### config.mk
export PLATFORM = ihp-sg13g2
export DESIGN_NAME = sort_ctrl_fsm
export DESIGN_NICKNAME = d
export VERILOG_FILES = /design/src/rtl/sort_ctrl_fsm.sv
export SDC_FILE = /design/constraint.sdc
export NUM_CORES = 1
export LEC_CHECK = 0
export BUFFER_PORTS_ARGS = -buffer_cell sg13g2_buf_2
export CORE_UTILIZATION = 40
export DETAILED_ROUTE_END_ITERATION = 16
export PLACE_DENSITY = 0.66
export SLEW_MARGIN = 20
export SYNTH_ARGS = -nofsm -noshare
export SYNTH_HDL_FRONTEND = slang
export SYNTH_SLANG_ARGS = --single-unit
### constraint.sdc
create_clock -name CLK -period 0.9 [get_ports CLK]
set_input_delay 0 -clock CLK [delete_from_list [all_inputs] [get_ports CLK]]
set_output_delay 0 -clock CLK [all_outputs]
set_load 0.01 [all_outputs]
### src/rtl/sort_ctrl_fsm.sv
// Sequencer for the 4-entry descending bubble-sort datapath.
// Define SORT_CTRL_STEP_EN to add a STEP input that gates each compare.
module sort_ctrl_fsm #(
   parameter int MAX_PASS = 4,
   parameter int CNT_W    = 4
) (
   input  logic             CLK,
   input  logic             CLR,
   input  logic             START,
`ifdef SORT_CTRL_STEP_EN
   input  logic             STEP,
`endif
   input  logic [2:0]       LT,
   output logic [5:0]       SEL,
   output logic [3:0]       LD,
   output logic             BUSY,
   output logic             DONE,
   output logic             ERR,
   output logic [CNT_W-1:0] SWAP_CNT,
   output logic [CNT_W-1:0] PASS_CNT
);

   localparam logic [2:0] S_IDLE = 3'd0;
   localparam logic [2:0] S_LOAD = 3'd1;
   localparam logic [2:0] S_CMP0 = 3'd2;
   localparam logic [2:0] S_CMP1 = 3'd3;
   localparam logic [2:0] S_CMP2 = 3'd4;
   localparam logic [2:0] S_DONE = 3'd5;

   localparam logic [CNT_W-1:0] PASS_MAX = CNT_W'(MAX_PASS);

   logic [2:0]       r_state;
   logic [2:0]       w_state_nxt;
   logic             r_start_q;
   logic             r_swap;
   logic             r_err;
   logic [CNT_W-1:0] r_swap_cnt;
   logic [CNT_W-1:0] r_pass_cnt;

   logic             w_start_edge;
   logic             w_adv;
   logic             w_lt_cur;
   logic             w_do_swap;
   logic             w_pass_swapped;
   logic             w_last;
   logic [CNT_W-1:0] w_pass_nxt;

   assign w_start_edge = START & ~r_start_q;

`ifdef SORT_CTRL_STEP_EN
   logic r_step_q;
   assign w_adv = STEP & ~r_step_q;
`else
   assign w_adv = 1'b1;
`endif

   always_comb begin
      w_lt_cur = 1'b0;
      case (r_state)
         S_CMP0:  w_lt_cur = LT[0];
         S_CMP1:  w_lt_cur = LT[1];
         S_CMP2:  w_lt_cur = LT[2];
         default: w_lt_cur = 1'b0;
      endcase
   end

   assign w_do_swap      = w_adv & w_lt_cur;
   assign w_pass_nxt     = r_pass_cnt + 1'b1;
   assign w_pass_swapped = r_swap | LT[2];
   assign w_last         = (w_pass_nxt >= PASS_MAX);

   // Compare-state SEL/LD are Mealy: they follow LT within the cycle
   always_comb begin
      w_state_nxt = r_state;
      SEL         = '0;
      LD          = '0;
      case (r_state)
         S_IDLE: if (w_start_edge) w_state_nxt = S_LOAD;
         S_LOAD: begin
            LD          = 4'b1111;
            w_state_nxt = S_CMP0;
         end
         S_CMP0: if (w_adv) begin
            w_state_nxt = S_CMP1;
            if (LT[0]) begin
               SEL = 6'b000011;
               LD  = 4'b0011;
            end
         end
         S_CMP1: if (w_adv) begin
            w_state_nxt = S_CMP2;
            if (LT[1]) begin
               SEL = 6'b010100;
               LD  = 4'b0110;
            end
         end
         S_CMP2: if (w_adv) begin
            if (LT[2]) begin
               SEL = 6'b101000;
               LD  = 4'b1100;
            end
            if (w_pass_swapped && !w_last) w_state_nxt = S_CMP0;
            else                           w_state_nxt = S_DONE;
         end
         S_DONE: if (w_start_edge) w_state_nxt = S_LOAD;
         default: w_state_nxt = S_IDLE;
      endcase
   end

   // Start history resets high so a button held through reset is ignored
   always_ff @(posedge CLK or negedge CLR) begin
      if (!CLR) begin
         r_state    <= S_IDLE;
         r_start_q  <= 1'b1;
`ifdef SORT_CTRL_STEP_EN
         r_step_q   <= 1'b1;
`endif
         r_swap     <= 1'b0;
         r_err      <= 1'b0;
         r_swap_cnt <= '0;
         r_pass_cnt <= '0;
      end else begin
         r_state   <= w_state_nxt;
         r_start_q <= START;
`ifdef SORT_CTRL_STEP_EN
         r_step_q  <= STEP;
`endif
         if (r_state == S_LOAD) begin
            r_swap     <= 1'b0;
            r_err      <= 1'b0;
            r_swap_cnt <= '0;
            r_pass_cnt <= '0;
         end else begin
            if (w_do_swap) begin
               r_swap <= 1'b1;
               if (r_swap_cnt != '1) r_swap_cnt <= r_swap_cnt + 1'b1;
            end
            if (r_state == S_CMP2 && w_adv) begin
               r_swap <= 1'b0;
               if (r_pass_cnt != PASS_MAX) r_pass_cnt <= w_pass_nxt;
               if (w_pass_swapped && w_last) r_err <= 1'b1;
            end
         end
      end
   end

   assign BUSY     = (r_state == S_LOAD) || (r_state == S_CMP0) ||
                     (r_state == S_CMP1) || (r_state == S_CMP2);
   assign DONE     = (r_state == S_DONE);
   assign ERR      = r_err;
   assign SWAP_CNT = r_swap_cnt;
   assign PASS_CNT = r_pass_cnt;

endmodule

### After elaboration in Yosys (flattened, before gate mapping)

Cells that the tools add are included.

| word-level totals | value |
|---|---|
| input bits | 6 |
| output and inout bits | 21 |
| flip-flop bits (word level) | 14 |

| cells by class | value |
|---|---|
| reduce and logical (&&, ||, !) cells | 17 |
| bitwise logic cells | 3 |
| order comparisons | 1 |
| equal/unequal tests | 8 |
| add/sub/neg operators | 2 |
| mux-type cells | 24 |

Operator list:

| operator | count |
|---|---|
| $mux W4 | 7 |
| $pmux W6 S3 | 1 |
| $pmux W4 S4 | 1 |
| $pmux W3 S5 | 1 |
| $reduce_bool A2 Y1 | 5 |
| $mux W3 | 3 |
| $add A4 B1 Y4 const B | 2 |
| $eq A3 B2 Y1 const B | 2 |
| $eq A3 B3 Y1 const B | 2 |
| $mux W1 | 6 |
| $mux W6 | 1 |
| $reduce_and A2 Y1 | 3 |
| $mux W5 | 1 |
| $ge A4 B3 Y1 const B | 1 |
| $mux W2 | 2 |
| $ne A4 B3 Y1 const B | 1 |
| $ne A4 B4 Y1 const B | 1 |
| $eq A3 B1 Y1 const B | 1 |
| $logic_not A3 Y1 | 1 |
| $logic_or A1 B1 Y1 | 3 |
| $pmux W1 S3 | 1 |
| $reduce_bool A3 Y1 | 1 |
| $logic_and A1 B1 Y1 | 2 |
| $ne A2 B1 Y1 const B | 1 |
| 5 further kinds | 5 |

### Longest topological paths before layout

Gate-level depths: netlist of the first run.

| depth | value |
|---|---|
| depth in word-level cells | 6 |
| depth in mapped cells | 6 |
| depth with buffers taken out | 4 |

### Worst setup path before layout of the first run

No wires, ideal clock.

| timing | value |
|---|---|
| path type | reg-to-reg |
| start point | register r_state[0] |
| end point | register r_swap_cnt[0], in the netlist SWAP_CNT[0] |
| cell stages (with the launch flop) | 6 |
| setup slack | 0.025 ns |
| setup time | 0.122 ns |
| arrival | 0.753 ns |
| required time | 0.778 ns |
| buffers on the path | 1 |
| cells stage by stage | dfrbpq_1 > buf_8 > nand3b_1 > a21oi_2 > or2_2 > mux2_1 |

| on the way | value |
|---|---|
| cells in the longest elaborated chain, start to end | 4 |
| elaborated cells on any way between the ends | 9 |
| those cells by class | eq/ne (4); mux (2); reduce/logical (3) |

RTL lines:

| element | RTL line | text |
|---|---|---|
| start, declared | 32 | `logic [2:0] r_state;` |
| start signal, assigned | 123 | `r_state <= w_state_nxt;` |
| $eq A3 B3 Y1 or $eq A3 B2 Y1 (tied branches) | 59 | `case (r_state)` |
| $pmux W1 S3 | 59 |  |
| $reduce_bool A2 Y1 (no source line) | - |  |
| $reduce_and A2 Y1 (no source line) | - |  |
| end signal, assigned | 136 | `if (r_swap_cnt != '1) r_swap_cnt <= r_swap_cnt + 1'b1;` |
| end, declared | 37 | `logic [CNT_W-1:0] r_swap_cnt;` |

Parallel ways exist; a longest one is shown, timed or not.
A chain may end at the register's enable or synchronous reset.

### Worst setup path after layout of the first run

| timing | value |
|---|---|
| start point | register r_state[1] |
| end point | register r_swap_cnt[0], in the netlist SWAP_CNT[0] |

The elaborated chain is that of the path after synthesis.

==> reports/qor.yml, run 1 <==
run_status:
  outcome: "finished with violations"
  violations: "negative setup slack"
job:
  drv_cap: 0
power:
  leakagePower_nw: 120
  power.share.sequential_pct: 45.0
  vdd_ir_drop_max_v: 0.0118
  pwr-share-comb_pct: 48.5
  switching_power_mw: 0.961
  cellPowerDensity_mw_per_mm2: 1410
  switching_share_pct: 33.0
  pwr-share-clk_pct: 6.5
  p_int_mw: 1.95
setup_path:
  cpMaxStageDelayCell: "dfrbpq_2"
  max_stage_delay_ns: 0.22
  crit_chain: "buf_1 > nand3b_1 > a21oi_2 > or2_2 > mux2_1"
  cp_max_fo: 4
  start_kind: "flop"
  arrival_ns: 0.98
  crit_required_ns: 0.96
  criticalPathCategory: "flop to flop"
  end_kind: "flop"
die:
  core-area_sq_mm: 0.00380
  rows: 16
  initial_core_util_pct: 41.9
  die_area_sq_mm: 0.00963
  fp.dieH_um: 98.1
  io_pins: 27
  fp.dieW_um: 98.1
  taps: 0
clock_network:
  numClockSinks: 14
  cts_root_buf: "buf_2"
  ctsLongestPathBuffers: 2
  path_clk_slew_ns: 0.08
  insertion_delay_ns: 0.18
  cts_tree: "built"
  cts_buffers: 3
  cts.htree.levels: 1
drt:
  viasPerCell: 5.60
  route.metal3.wl_um: 1330
  wl_metal2_um: 2070
  drt_iter0_markers: 52
  vias: 863
  drt_first_pass_iters: 4
  drc: 0
  topRoutingLayerUsed: "Metal4"
  wl_per_cell_um: 22.3
  wl_metal4_um: 28
  antenna_left: 0
  wl_um: 3430
place:
  routabilityCongestion: 0.458
  placedInstanceArea_sq_mm: 0.00187
  place_hpwl_um: 2630
  io_buffers: 26
finish:
  fillCellCount: 220
  fin_area_sq_mm: 0.00206
  multi_input_area_sq_um: 809
  drive_above_1_share_pct: 35.1
  num_antenna_cells: 0
  fin_nets: 162
  layout.area.seq_sq_um: 691
  area_delta_synth_final_pct: 29.5
hold_path:
  worst_hold_path_type: "primary input to async pin"
timing:
  drv_fanout: 0
  setup_ws_ns: -0.0150
  whs_ns: 0.0490
  min_period_over_period_pct: 102
  rsz0062_at_grt: "yes"
  finClkSkew_ns: 0.0129
  min_period_ns: 0.915
  relSlewSlack_pct: 94.5
  max_freq_mhz: 1090
  setup_viol: 3
  worst_pin_slew_ns: 0.139
  drv_slew: 0
  hold_viol: 0
synth:
  syn-mean-instance-area_sq_um: 15.2
  synthesis.area_sq_mm: 0.00159
  postSynthCellCount: 105
  synth_fp_nets: 111
  seq_area_frac_synth_pct: 43.0
  synth_flop_cell: "dfrbpq_1"
  synth-seq-cells: 14
  synth.distinct_cells: 27
  yosys_warnings: 1
global_routing:
  grt_remaining_overflow: 0
  grt_max_degree: 9
  globalRouteTotalUtil_pct: 5.16
  grt_pass1_vias: 887
  antenna_found_initial: 0
  grt_pass1_wl_um: 5490
worst max-delay path: cells and delay by family (launching register included):
family / cells / cell delay [ns]
muxes: 1 / 0.15
and+or+nand+nor: 2 / 0.22
AOI/OAI and AO/OA: 1 / 0.12
buffers and inverters: 1 / 0.07
DFF: 1 / 0.22
final timing paths:
check	depth (start not counted)	endpoint	slack (ns)	from
worst max-delay path	5	SWAP_CNT[0]$_DFFE_PN0P_	-0.02	r_state[1]$_DFFE_PN0P_
min in group CLK	3	r_swap$_DFFE_PN0P_	0.07	LT[1]
worst max register to register	5	SWAP_CNT[0]$_DFFE_PN0P_	-0.02	r_state[1]$_DFFE_PN0P_
worst min register to register	2	ERR$_DFFE_PN0P_	0.31	ERR$_DFFE_PN0P_
worst min-delay path	1	r_state[2]$_DFFE_PN0P_	0.05	CLR
max in group asynchronous	2	SWAP_CNT[1]$_DFFE_PN0P_	0.63	CLR
cell families after synthesis:
group / synth area share, %
flip-flops: 43.0
AO/OA/AOI/OAI: 16.6
buffers and inverters: 8.19
AND/OR/NAND/NOR: 26.1
XOR/XNOR: 2.73
multiplexers: 3.41
synth_stat cells (2+ instances only):
master / count / area [sq um]
dfrbpq_1: 14 / 686
o21ai_1: 11 / 99.8
nor2_1: 10 / 72.6
inv_1: 8 / 43.5
a21oi_1: 7 / 63.5
nand2_1: 5 / 36.3
nand3_1: 5 / 45.4
nand3b_1: 5 / 63.5
and2_1: 4 / 36.3
a22oi_1: 3 / 32.5
buf_1: 3 / 21.8
mux2_1: 3 / 54.4
nand2b_1: 3 / 27.2
a21o_1: 2 / 25.4
a21oi_2: 2 / 29.0
and3_1: 2 / 25.4
buf_2: 2 / 18.1
buf_8: 2 / 47.2
nand2b_2: 2 / 29.0
nor2b_1: 2 / 18.1
nor3_1: 2 / 18.1
or2_1: 2 / 18.1
xnor2_1: 2 / 29.0
metal layers:
metal	GRT usage, %	vias to the layer above
Metal5	0	-
Metal4	0	0
Metal3	7.16	12
Metal2	14.4	384
Metal1	-	467
power by group through the flow:
stage               clock [mW]  sequential [mW]  combinational (mW)
floorplan                    0             1.29               0.817
global placement             0             1.29                1.21
detailed placement           0             1.30                1.23
CTS                      0.193             1.30                1.30
global route             0.218             1.33                1.56
finish                   0.190             1.31                1.41
flip-flops by register name, summed over array words and instances, names as in the netlist:
signal,flops
ERR,1
PASS_CNT,4
SWAP_CNT,4
r_start_q,1
r_state,3
r_swap,1
cell type report:
cell class | count | area share [%]
multi-input combinational | 76 | 39.2
sequential | 14 | 33.5
timing repair buffer | 53 | 23.8
inverter | 8 | 2.20
clock buffer | 3 | 1.32
repair_timing:
action	in CTS	in global routing
gates resized for setup	10	10
pin swaps	1	7
hold buffers	1	0
setup buffers	3	6
endpoints found under the setup margin	11	17
hold endpoints to repair	1	0
per-stage QoR:
step | setup TNS, ns | setup slack, ns | utilization [%] | power, mW | cells
detailed placement | 0 | 0.0141 | 49.3 | 2.54 | 141
global placement | 0 | 0.0394 | 49.3 | 2.50 | 141
CTS | -0.0198 | -0.0198 | 51.7 | 2.79 | 148
finish | -0.0221 | -0.0150 | 54.3 | 2.91 | 154
global route | -0.781 | -0.103 | 54.3 | 3.11 | 154
floorplan | 0 | 0.0253 | - | 2.10 | 105
cells in the final DEF (no fill, tap or decap):
cell / netlist / routed
a22oi_1: 3 / 3
and2_1: 4 / 4
nand2_1: 5 / 5
and3_1: 2 / 2
a21oi_1: 7 / 7
nor3_1: 2 / 1
o21ai_1: 11 / 11
nor2b_1: 2 / 2
nor2_2: 0 / 5
buf_1: 3 / 17
nor3_2: 0 / 1
nand2b_1: 3 / 2
dfrbpq_1: 14 / 11
buf_4: 0 / 1
dlygate4sd3_1: 0 / 1
mux2_1: 3 / 3
nand3_1: 5 / 5
xnor2_1: 2 / 2
and4_1: 1 / 1
or2_2: 1 / 1
xor2_1: 1 / 1
nor2_1: 10 / 5
inv_1: 8 / 7
inv_2: 0 / 1
or2_1: 2 / 2
nand3b_1: 5 / 5
nand2b_2: 2 / 3
dfrbpq_2: 0 / 3
buf_8: 2 / 2
buf_2: 2 / 35
a21oi_2: 2 / 2
a21o_1: 2 / 2
a221oi_1: 1 / 1
(Power assumes the default switching activity.)
==> run 2: changes to the inputs <==
Settings changed: PLACE_DENSITY 0.66 to not set, PLACE_DENSITY_LB_ADDON set to 0.15.
==> reports/qor.yml, run 2 (synthesis gave the netlist of run 1 again) <==
die:
  core-area_sq_mm: 0.00380  # unchanged
  taps: 0  # unchanged
  io_pins: 27  # unchanged
  fp.dieW_um: 98.1  # unchanged
  initial_core_util_pct: 41.9  # unchanged
  rows: 16  # unchanged
  fp.dieH_um: 98.1  # unchanged
  die_area_sq_mm: 0.00963  # unchanged
timing:
  min_period_ns: 0.909  # was 0.915 ns
  drv_slew: 0  # unchanged
  max_freq_mhz: 1100  # was 1090 MHz
  relSlewSlack_pct: 93.4  # was 94.5%
  rsz0062_at_grt: "yes"  # unchanged
  hold_viol: 0  # unchanged
  setup_viol: 4  # was 3
  min_period_over_period_pct: 101  # was 102%
  drv_fanout: 0  # unchanged
  worst_pin_slew_ns: 0.166  # was 0.139 ns
  whs_ns: 0.0656  # was 0.0490 ns
  setup_ws_ns: -0.00946  # was -0.0150 ns
  setup_tns_ns: -0.0217  # was -0.0221 ns
  finClkSkew_ns: 0.00249  # was 0.0129 ns
setup_path:
  start_kind: "flop"  # unchanged
  arrival_ns: 0.91  # was 0.98 ns
  crit_required_ns: 0.90  # was 0.96 ns
  end_kind: "output port"  # was flop
  criticalPathCategory: "flop to output port"  # was flop to flop
  cp_max_fo: 6  # was 4
  reg2reg_setup_slack_ns: -0.009  # was -0.02 ns
power:
  p_total_mw: 3.06  # was 2.91 mW
  leakagePower_nw: 115  # was 120 nW
  cellPowerDensity_mw_per_mm2: 1410  # about the same
  vdd_ir_drop_max_v: 0.00935  # was 0.0118 V
drt:
  vias: 953  # was 863
  drt_first_pass_iters: 4  # unchanged
  viasPerCell: 5.85  # was 5.60
  wl_um: 3730  # was 3430 um
  drt_iter0_markers: 83  # was 52
  wl_per_cell_um: 22.9  # was 22.3 um
  antenna_left: 0  # unchanged
  drc: 0  # unchanged
hold_path:
  worst_hold_path_type: "primary input to async pin"  # unchanged
global_routing:
  grt_pass1_wl_um: 5540  # was 5490 um
  grt_remaining_overflow: 0  # unchanged
  antenna_found_initial: 0  # unchanged
  grt_max_degree: 9  # unchanged
  globalRouteTotalUtil_pct: 5.29  # was 5.16%
  grt_pass1_vias: 868  # was 887
finish:
  fin_nets: 171  # was 162
  final_cell_mix: "buf_2, buf_1, dfrbpq_1, o21ai_1"  # unchanged
  final_util_pct: 57.1  # was 54.3%
  layout_commonest_cell: "buf_2"  # unchanged
  drive_above_1_share_pct: 36.8  # was 35.1%
  area_delta_synth_final_pct: 36.2  # was 29.5%
  num_antenna_cells: 0  # unchanged
clock_network:
  cts.htree.levels: 1  # unchanged
  cts_root_buf: "buf_2"  # unchanged
  cts_buffers: 3  # unchanged
  insertion_delay_ns: 0.17  # was 0.18 ns
  numClockSinks: 14  # unchanged
  path_clk_slew_ns: 0.08  # about the same
  cts_tree: "built"  # unchanged
  ctsLongestPathBuffers: 2  # unchanged
run_status:
  outcome: "finished with violations"  # unchanged
  violations: "negative setup slack"  # unchanged
place:
  io_buffers: 26  # unchanged
  place_hpwl_um: 2730  # was 2630 um
  routabilityCongestion: 0.450  # was 0.458
  dp_slack_ns: -0.0286  # was 0.0141 ns
job:
  drv_cap: 0  # unchanged
-- run 2: worst paths after layout --
kind | from | endpoint | cells past startpoint
setup / recovery | r_state[0]$_DFFE_PN0P_ | LD[0] | 5
hold / removal | CLR | r_start_q$_DFF_PN1_ | 1
setup reg to reg | r_state[1]$_DFFE_PN0P_ | PASS_CNT[1]$_DFFE_PN0P_ | 5
hold reg to reg | ERR$_DFFE_PN0P_ | ERR$_DFFE_PN0P_ | 2
max in group asynchronous | CLR | SWAP_CNT[1]$_DFFE_PN0P_ | 2
min in group CLK | LT[1] | r_swap$_DFFE_PN0P_ | 3
-- run 2: per-layer routing --
layer   GRT usage, %  vias up  routed length (um)  part of all wire, %
Metal1             -      480                   -                    -
Metal2          15.1      435                2110                   56
Metal3          7.12       36                1460                   39
Metal4             0        2                 163                  4.4
Metal5             0        -                   6                 0.16
-- run 2: where the power goes --
group / total (mW) / switching (mW) / internal (mW)
clock: 0.192 / 0.124 / 0.0674
sequential: 1.29 / 0.150 / 1.14
combinational: 1.57 / 0.762 / 0.811
total: 3.06 / 1.04 / 2.02
-- run 2: cell type report --
cell class	instances	area (sq um)
Multi-Input combinational cell	76	822
Fill cell	219	1630
Clock buffer	3	27.2
Inverter	8	47.2
Sequential cell	14	691
Timing Repair Buffer	62	584
-- run 2: repair_timing --
item | in CTS | in global routing
setup buffers | 3 | 14
hold buffers | 1 | 0
gates resized for setup | 13 | 17
hold endpoints to repair | 1 | 0
pin swaps | 4 | 12
endpoints found under the setup margin | 18 | 16
-- run 2: critical path: stages (launching register included) --
cell and delay, ns:
dfrbpq_2 0.23, buf_8 0.09, nor2_2 0.08, and3_2 0.18
or2_1 0.08, buf_2 0.08
-- run 2: metrics by stage --
step | cells | instance area [sq um]
after CTS | 149 | 1990
final | 163 | 2170
after detailed placement | 142 | 1880
after global placement | 142 | 1880
after global routing | 163 | 2170
after floorplan | 105 | 1590
==> run 3: changes to the inputs <==
Settings changed: CTS_CLUSTER_DIAMETER set to 80.
Clock period 0.9 ns to 1.1 ns, I/O delays scaled along.
==> reports/qor.yml, run 3 (synthesis gave the netlist of run 1 again) <==
run_status:
  outcome: "finished, final reports clean"  # was finished with violations
power:
  switching_power_mw: 0.722  # was 1.04 mW
  pwr-share-clk_pct: 7.1  # was 6.3%
  vdd_ir_drop_max_v: 0.00638  # was 0.00935 V
  pwr-share-comb_pct: 43.4  # was 51.4%
  cellPowerDensity_mw_per_mm2: 1170  # was 1410 mW/mm^2
  p_int_mw: 1.44  # was 2.02 mW
  power.share.sequential_pct: 49.5  # was 42.3%
  switching_share_pct: 33.4  # was 33.9%
  leakagePower_nw: 130  # was 115 nW
  p_total_mw: 2.16  # was 3.06 mW
finish:
  multi_input_area_sq_um: 789  # was 822 sq um
  fin_area_sq_mm: 0.00185  # was 0.00217 sq mm
  final_cell_mix: "buf_2, dfrbpq_1, o21ai_1"  # was buf_2, buf_1, dfrbpq_1, o21ai_1
  fillCellCount: 237  # was 219
  layout_commonest_cell: "buf_2"  # unchanged
  final_util_pct: 48.6  # was 57.1%
  drive_above_1_share_pct: 30.6  # was 36.8%
  instances_no_fill: 134  # was 163
  fin_nets: 142  # was 171
  layout.area.seq_sq_um: 689  # was 691 sq um
  area_delta_synth_final_pct: 15.9  # was 36.2%
  num_antenna_cells: 0  # unchanged
place:
  routabilityCongestion: 0.448  # was 0.450
  io_buffers: 26  # unchanged
  placedInstanceArea_sq_mm: 0.00179  # was 0.00188 sq mm
  place_hpwl_um: 2420  # was 2730 um
  dpl.cell_count: 130  # was 142
global_routing:
  globalRouteTotalUtil_pct: 4.67  # was 5.29%
  grt_remaining_overflow: 0  # unchanged
  grt_pass1_vias: 789  # was 868
  grt_pass1_wl_um: 4850  # was 5540 um
  grt_max_degree: 9  # unchanged
  antenna_found_initial: 0  # unchanged
timing:
  relSlewSlack_pct: 90.8  # was 93.4%
  worst_pin_slew_ns: 0.231  # was 0.166 ns
  drv_fanout: 0  # unchanged
  hold_viol: 0  # unchanged
  min_period_ns: 0.996
  rsz0062_at_grt: "no"  # was yes
  setup_viol: 0  # was 4
  setup_tns_ns: 0  # was -0.0217 ns
  max_freq_mhz: 1000
  finClkSkew_ns: 0.00758  # was 0.00249 ns
  drv_slew: 0  # unchanged
  min_period_over_period_pct: 90.5
setup_path:
  cpMaxStageDelayCell: "dfrbpq_2"  # unchanged
  criticalPathCategory: "flop to output port"  # unchanged
  crit_chain: "buf_2 > nor2_2 > and3_1 > or2_1 > buf_2"  # was buf_8 > nor2_2 > and3_2 > or2_1 > buf_2
  end_kind: "output port"  # unchanged
  start_kind: "flop"  # unchanged
  path_delay_family: "simple AND/OR/NAND/NOR gates"  # unchanged
  max_stage_delay_ns: 0.22  # was 0.23 ns
  cp_max_fo: 8  # was 6
  reg2reg_from: "r_state[1]$_DFFE_PN0P_"  # unchanged
  path_common_cell: "buf_2"
  arrival_ns: 1.00  # was 0.91 ns
  crit_buf_inv: 2  # unchanged
  critPathLaunch: "r_state[2]$_DFFE_PN0P_"  # was r_state[0]$_DFFE_PN0P_
  crit_required_ns: 1.10  # was 0.90 ns
drt:
  drc: 0  # unchanged
  wl_um: 3030  # was 3730 um
  vias: 779  # was 953
  drt_iter0_markers: 32  # was 83
  antenna_left: 0  # unchanged
  drt_first_pass_iters: 4  # unchanged
  wl_per_cell_um: 22.6  # was 22.9 um
  viasPerCell: 5.81  # was 5.85
clock_network:
  ctsLongestPathBuffers: 2  # unchanged
  insertion_delay_ns: 0.18  # was 0.17 ns
  cts_root_buf: "buf_2"  # unchanged
  postCtsSetupBuffers: 0  # was 3
  cts_tree: "built"  # unchanged
  numClockSinks: 14  # unchanged
  cts.htree.levels: 1  # unchanged
  path_clk_slew_ns: 0.08  # about the same
  cts_buffers: 3  # unchanged
die:
  taps: 0  # unchanged
  io_pins: 27  # unchanged
  die_area_sq_mm: 0.00963  # unchanged
  core-area_sq_mm: 0.00380  # unchanged
  fp.dieW_um: 98.1  # unchanged
  rows: 16  # unchanged
  initial_core_util_pct: 41.9  # unchanged
  fp.dieH_um: 98.1  # unchanged
hold_path:
  worst_hold_path_type: "primary input to async pin"  # unchanged
job:
  drv_cap: 0  # unchanged
-- run 3: cell types whose count changed in the layout (fill, tap and decap cells not counted), sizes merged --
cell  change
buf      -29
-- run 3: cell type report --
cell class,instances,area share [%]
multi-input combinational,76,42.7
sequential,14,37.3
timing repair buffer,33,16.1
inverter,8,2.45
clock buffer,3,1.47
-- run 3: worst paths after layout --
path / slack, ns / endpoint / depth (start not counted)
worst max-delay path: 0.10 / LD[0] / 5
max in group asynchronous: 0.73 / PASS_CNT[1]$_DFFE_PN0P_ / 2
worst max register to register: 0.16 / r_swap$_DFFE_PN0P_ / 5
worst min register to register: 0.30 / ERR$_DFFE_PN0P_ / 2
min in group CLK: 0.13 / r_swap$_DFFE_PN0P_ / 3
worst min-delay path: 0.06 / r_state[0]$_DFFE_PN0P_ / 1
-- run 3: worst register-to-register path: cells and delay by family, from the launching register on --
kind,cells,stage delay [ns]
buffers and inverters,2,0.26
flip-flops,1,0.25
AO/OA/AOI/OAI,2,0.21
AND/OR/NAND/NOR,1,0.07
-- run 3: routing by layer --
| metal | track usage, % | vias up | routed length [um] |
|---|---|---|---|
| Metal5 | 0 | - | 0 |
| Metal1 | - | 424 | - |
| Metal4 | 0 | 0 | 19 |
| Metal2 | 12.6 | 348 | 1770 |
| Metal3 | 6.85 | 7 | 1240 |
-- run 3: power groups by stage --
stage	clock, mW	sequential [mW]	combinational [mW]
after floorplan	0	1.05	0.669
after global placement	0	1.08	0.918
after detailed placement	0	1.08	0.923
after CTS	0.161	1.07	0.938
after global routing	0.182	1.09	1.04
final	0.154	1.07	0.939
-- run 3: timing repair --
action / CTS / global route
cloned: 0 / 0
hold buffers: 1 / 0
resized for setup: 2 / 5
endpoints found under the setup margin: 2 / 4
hold endpoints to repair: 1 / 0
-- run 3: metrics by stage --
step | hold WS [ns] | worst slack, ns
2_1_floorplan | 0.0508 | 0.225
3_3_place_gp | 0.133 | 0.104
3_5_place_dp | 0.127 | 0.133
4_1_cts | 0.0544 | 0.0219
5_1_grt | 0.0526 | 0.00923
6_report | 0.0576 | 0.104
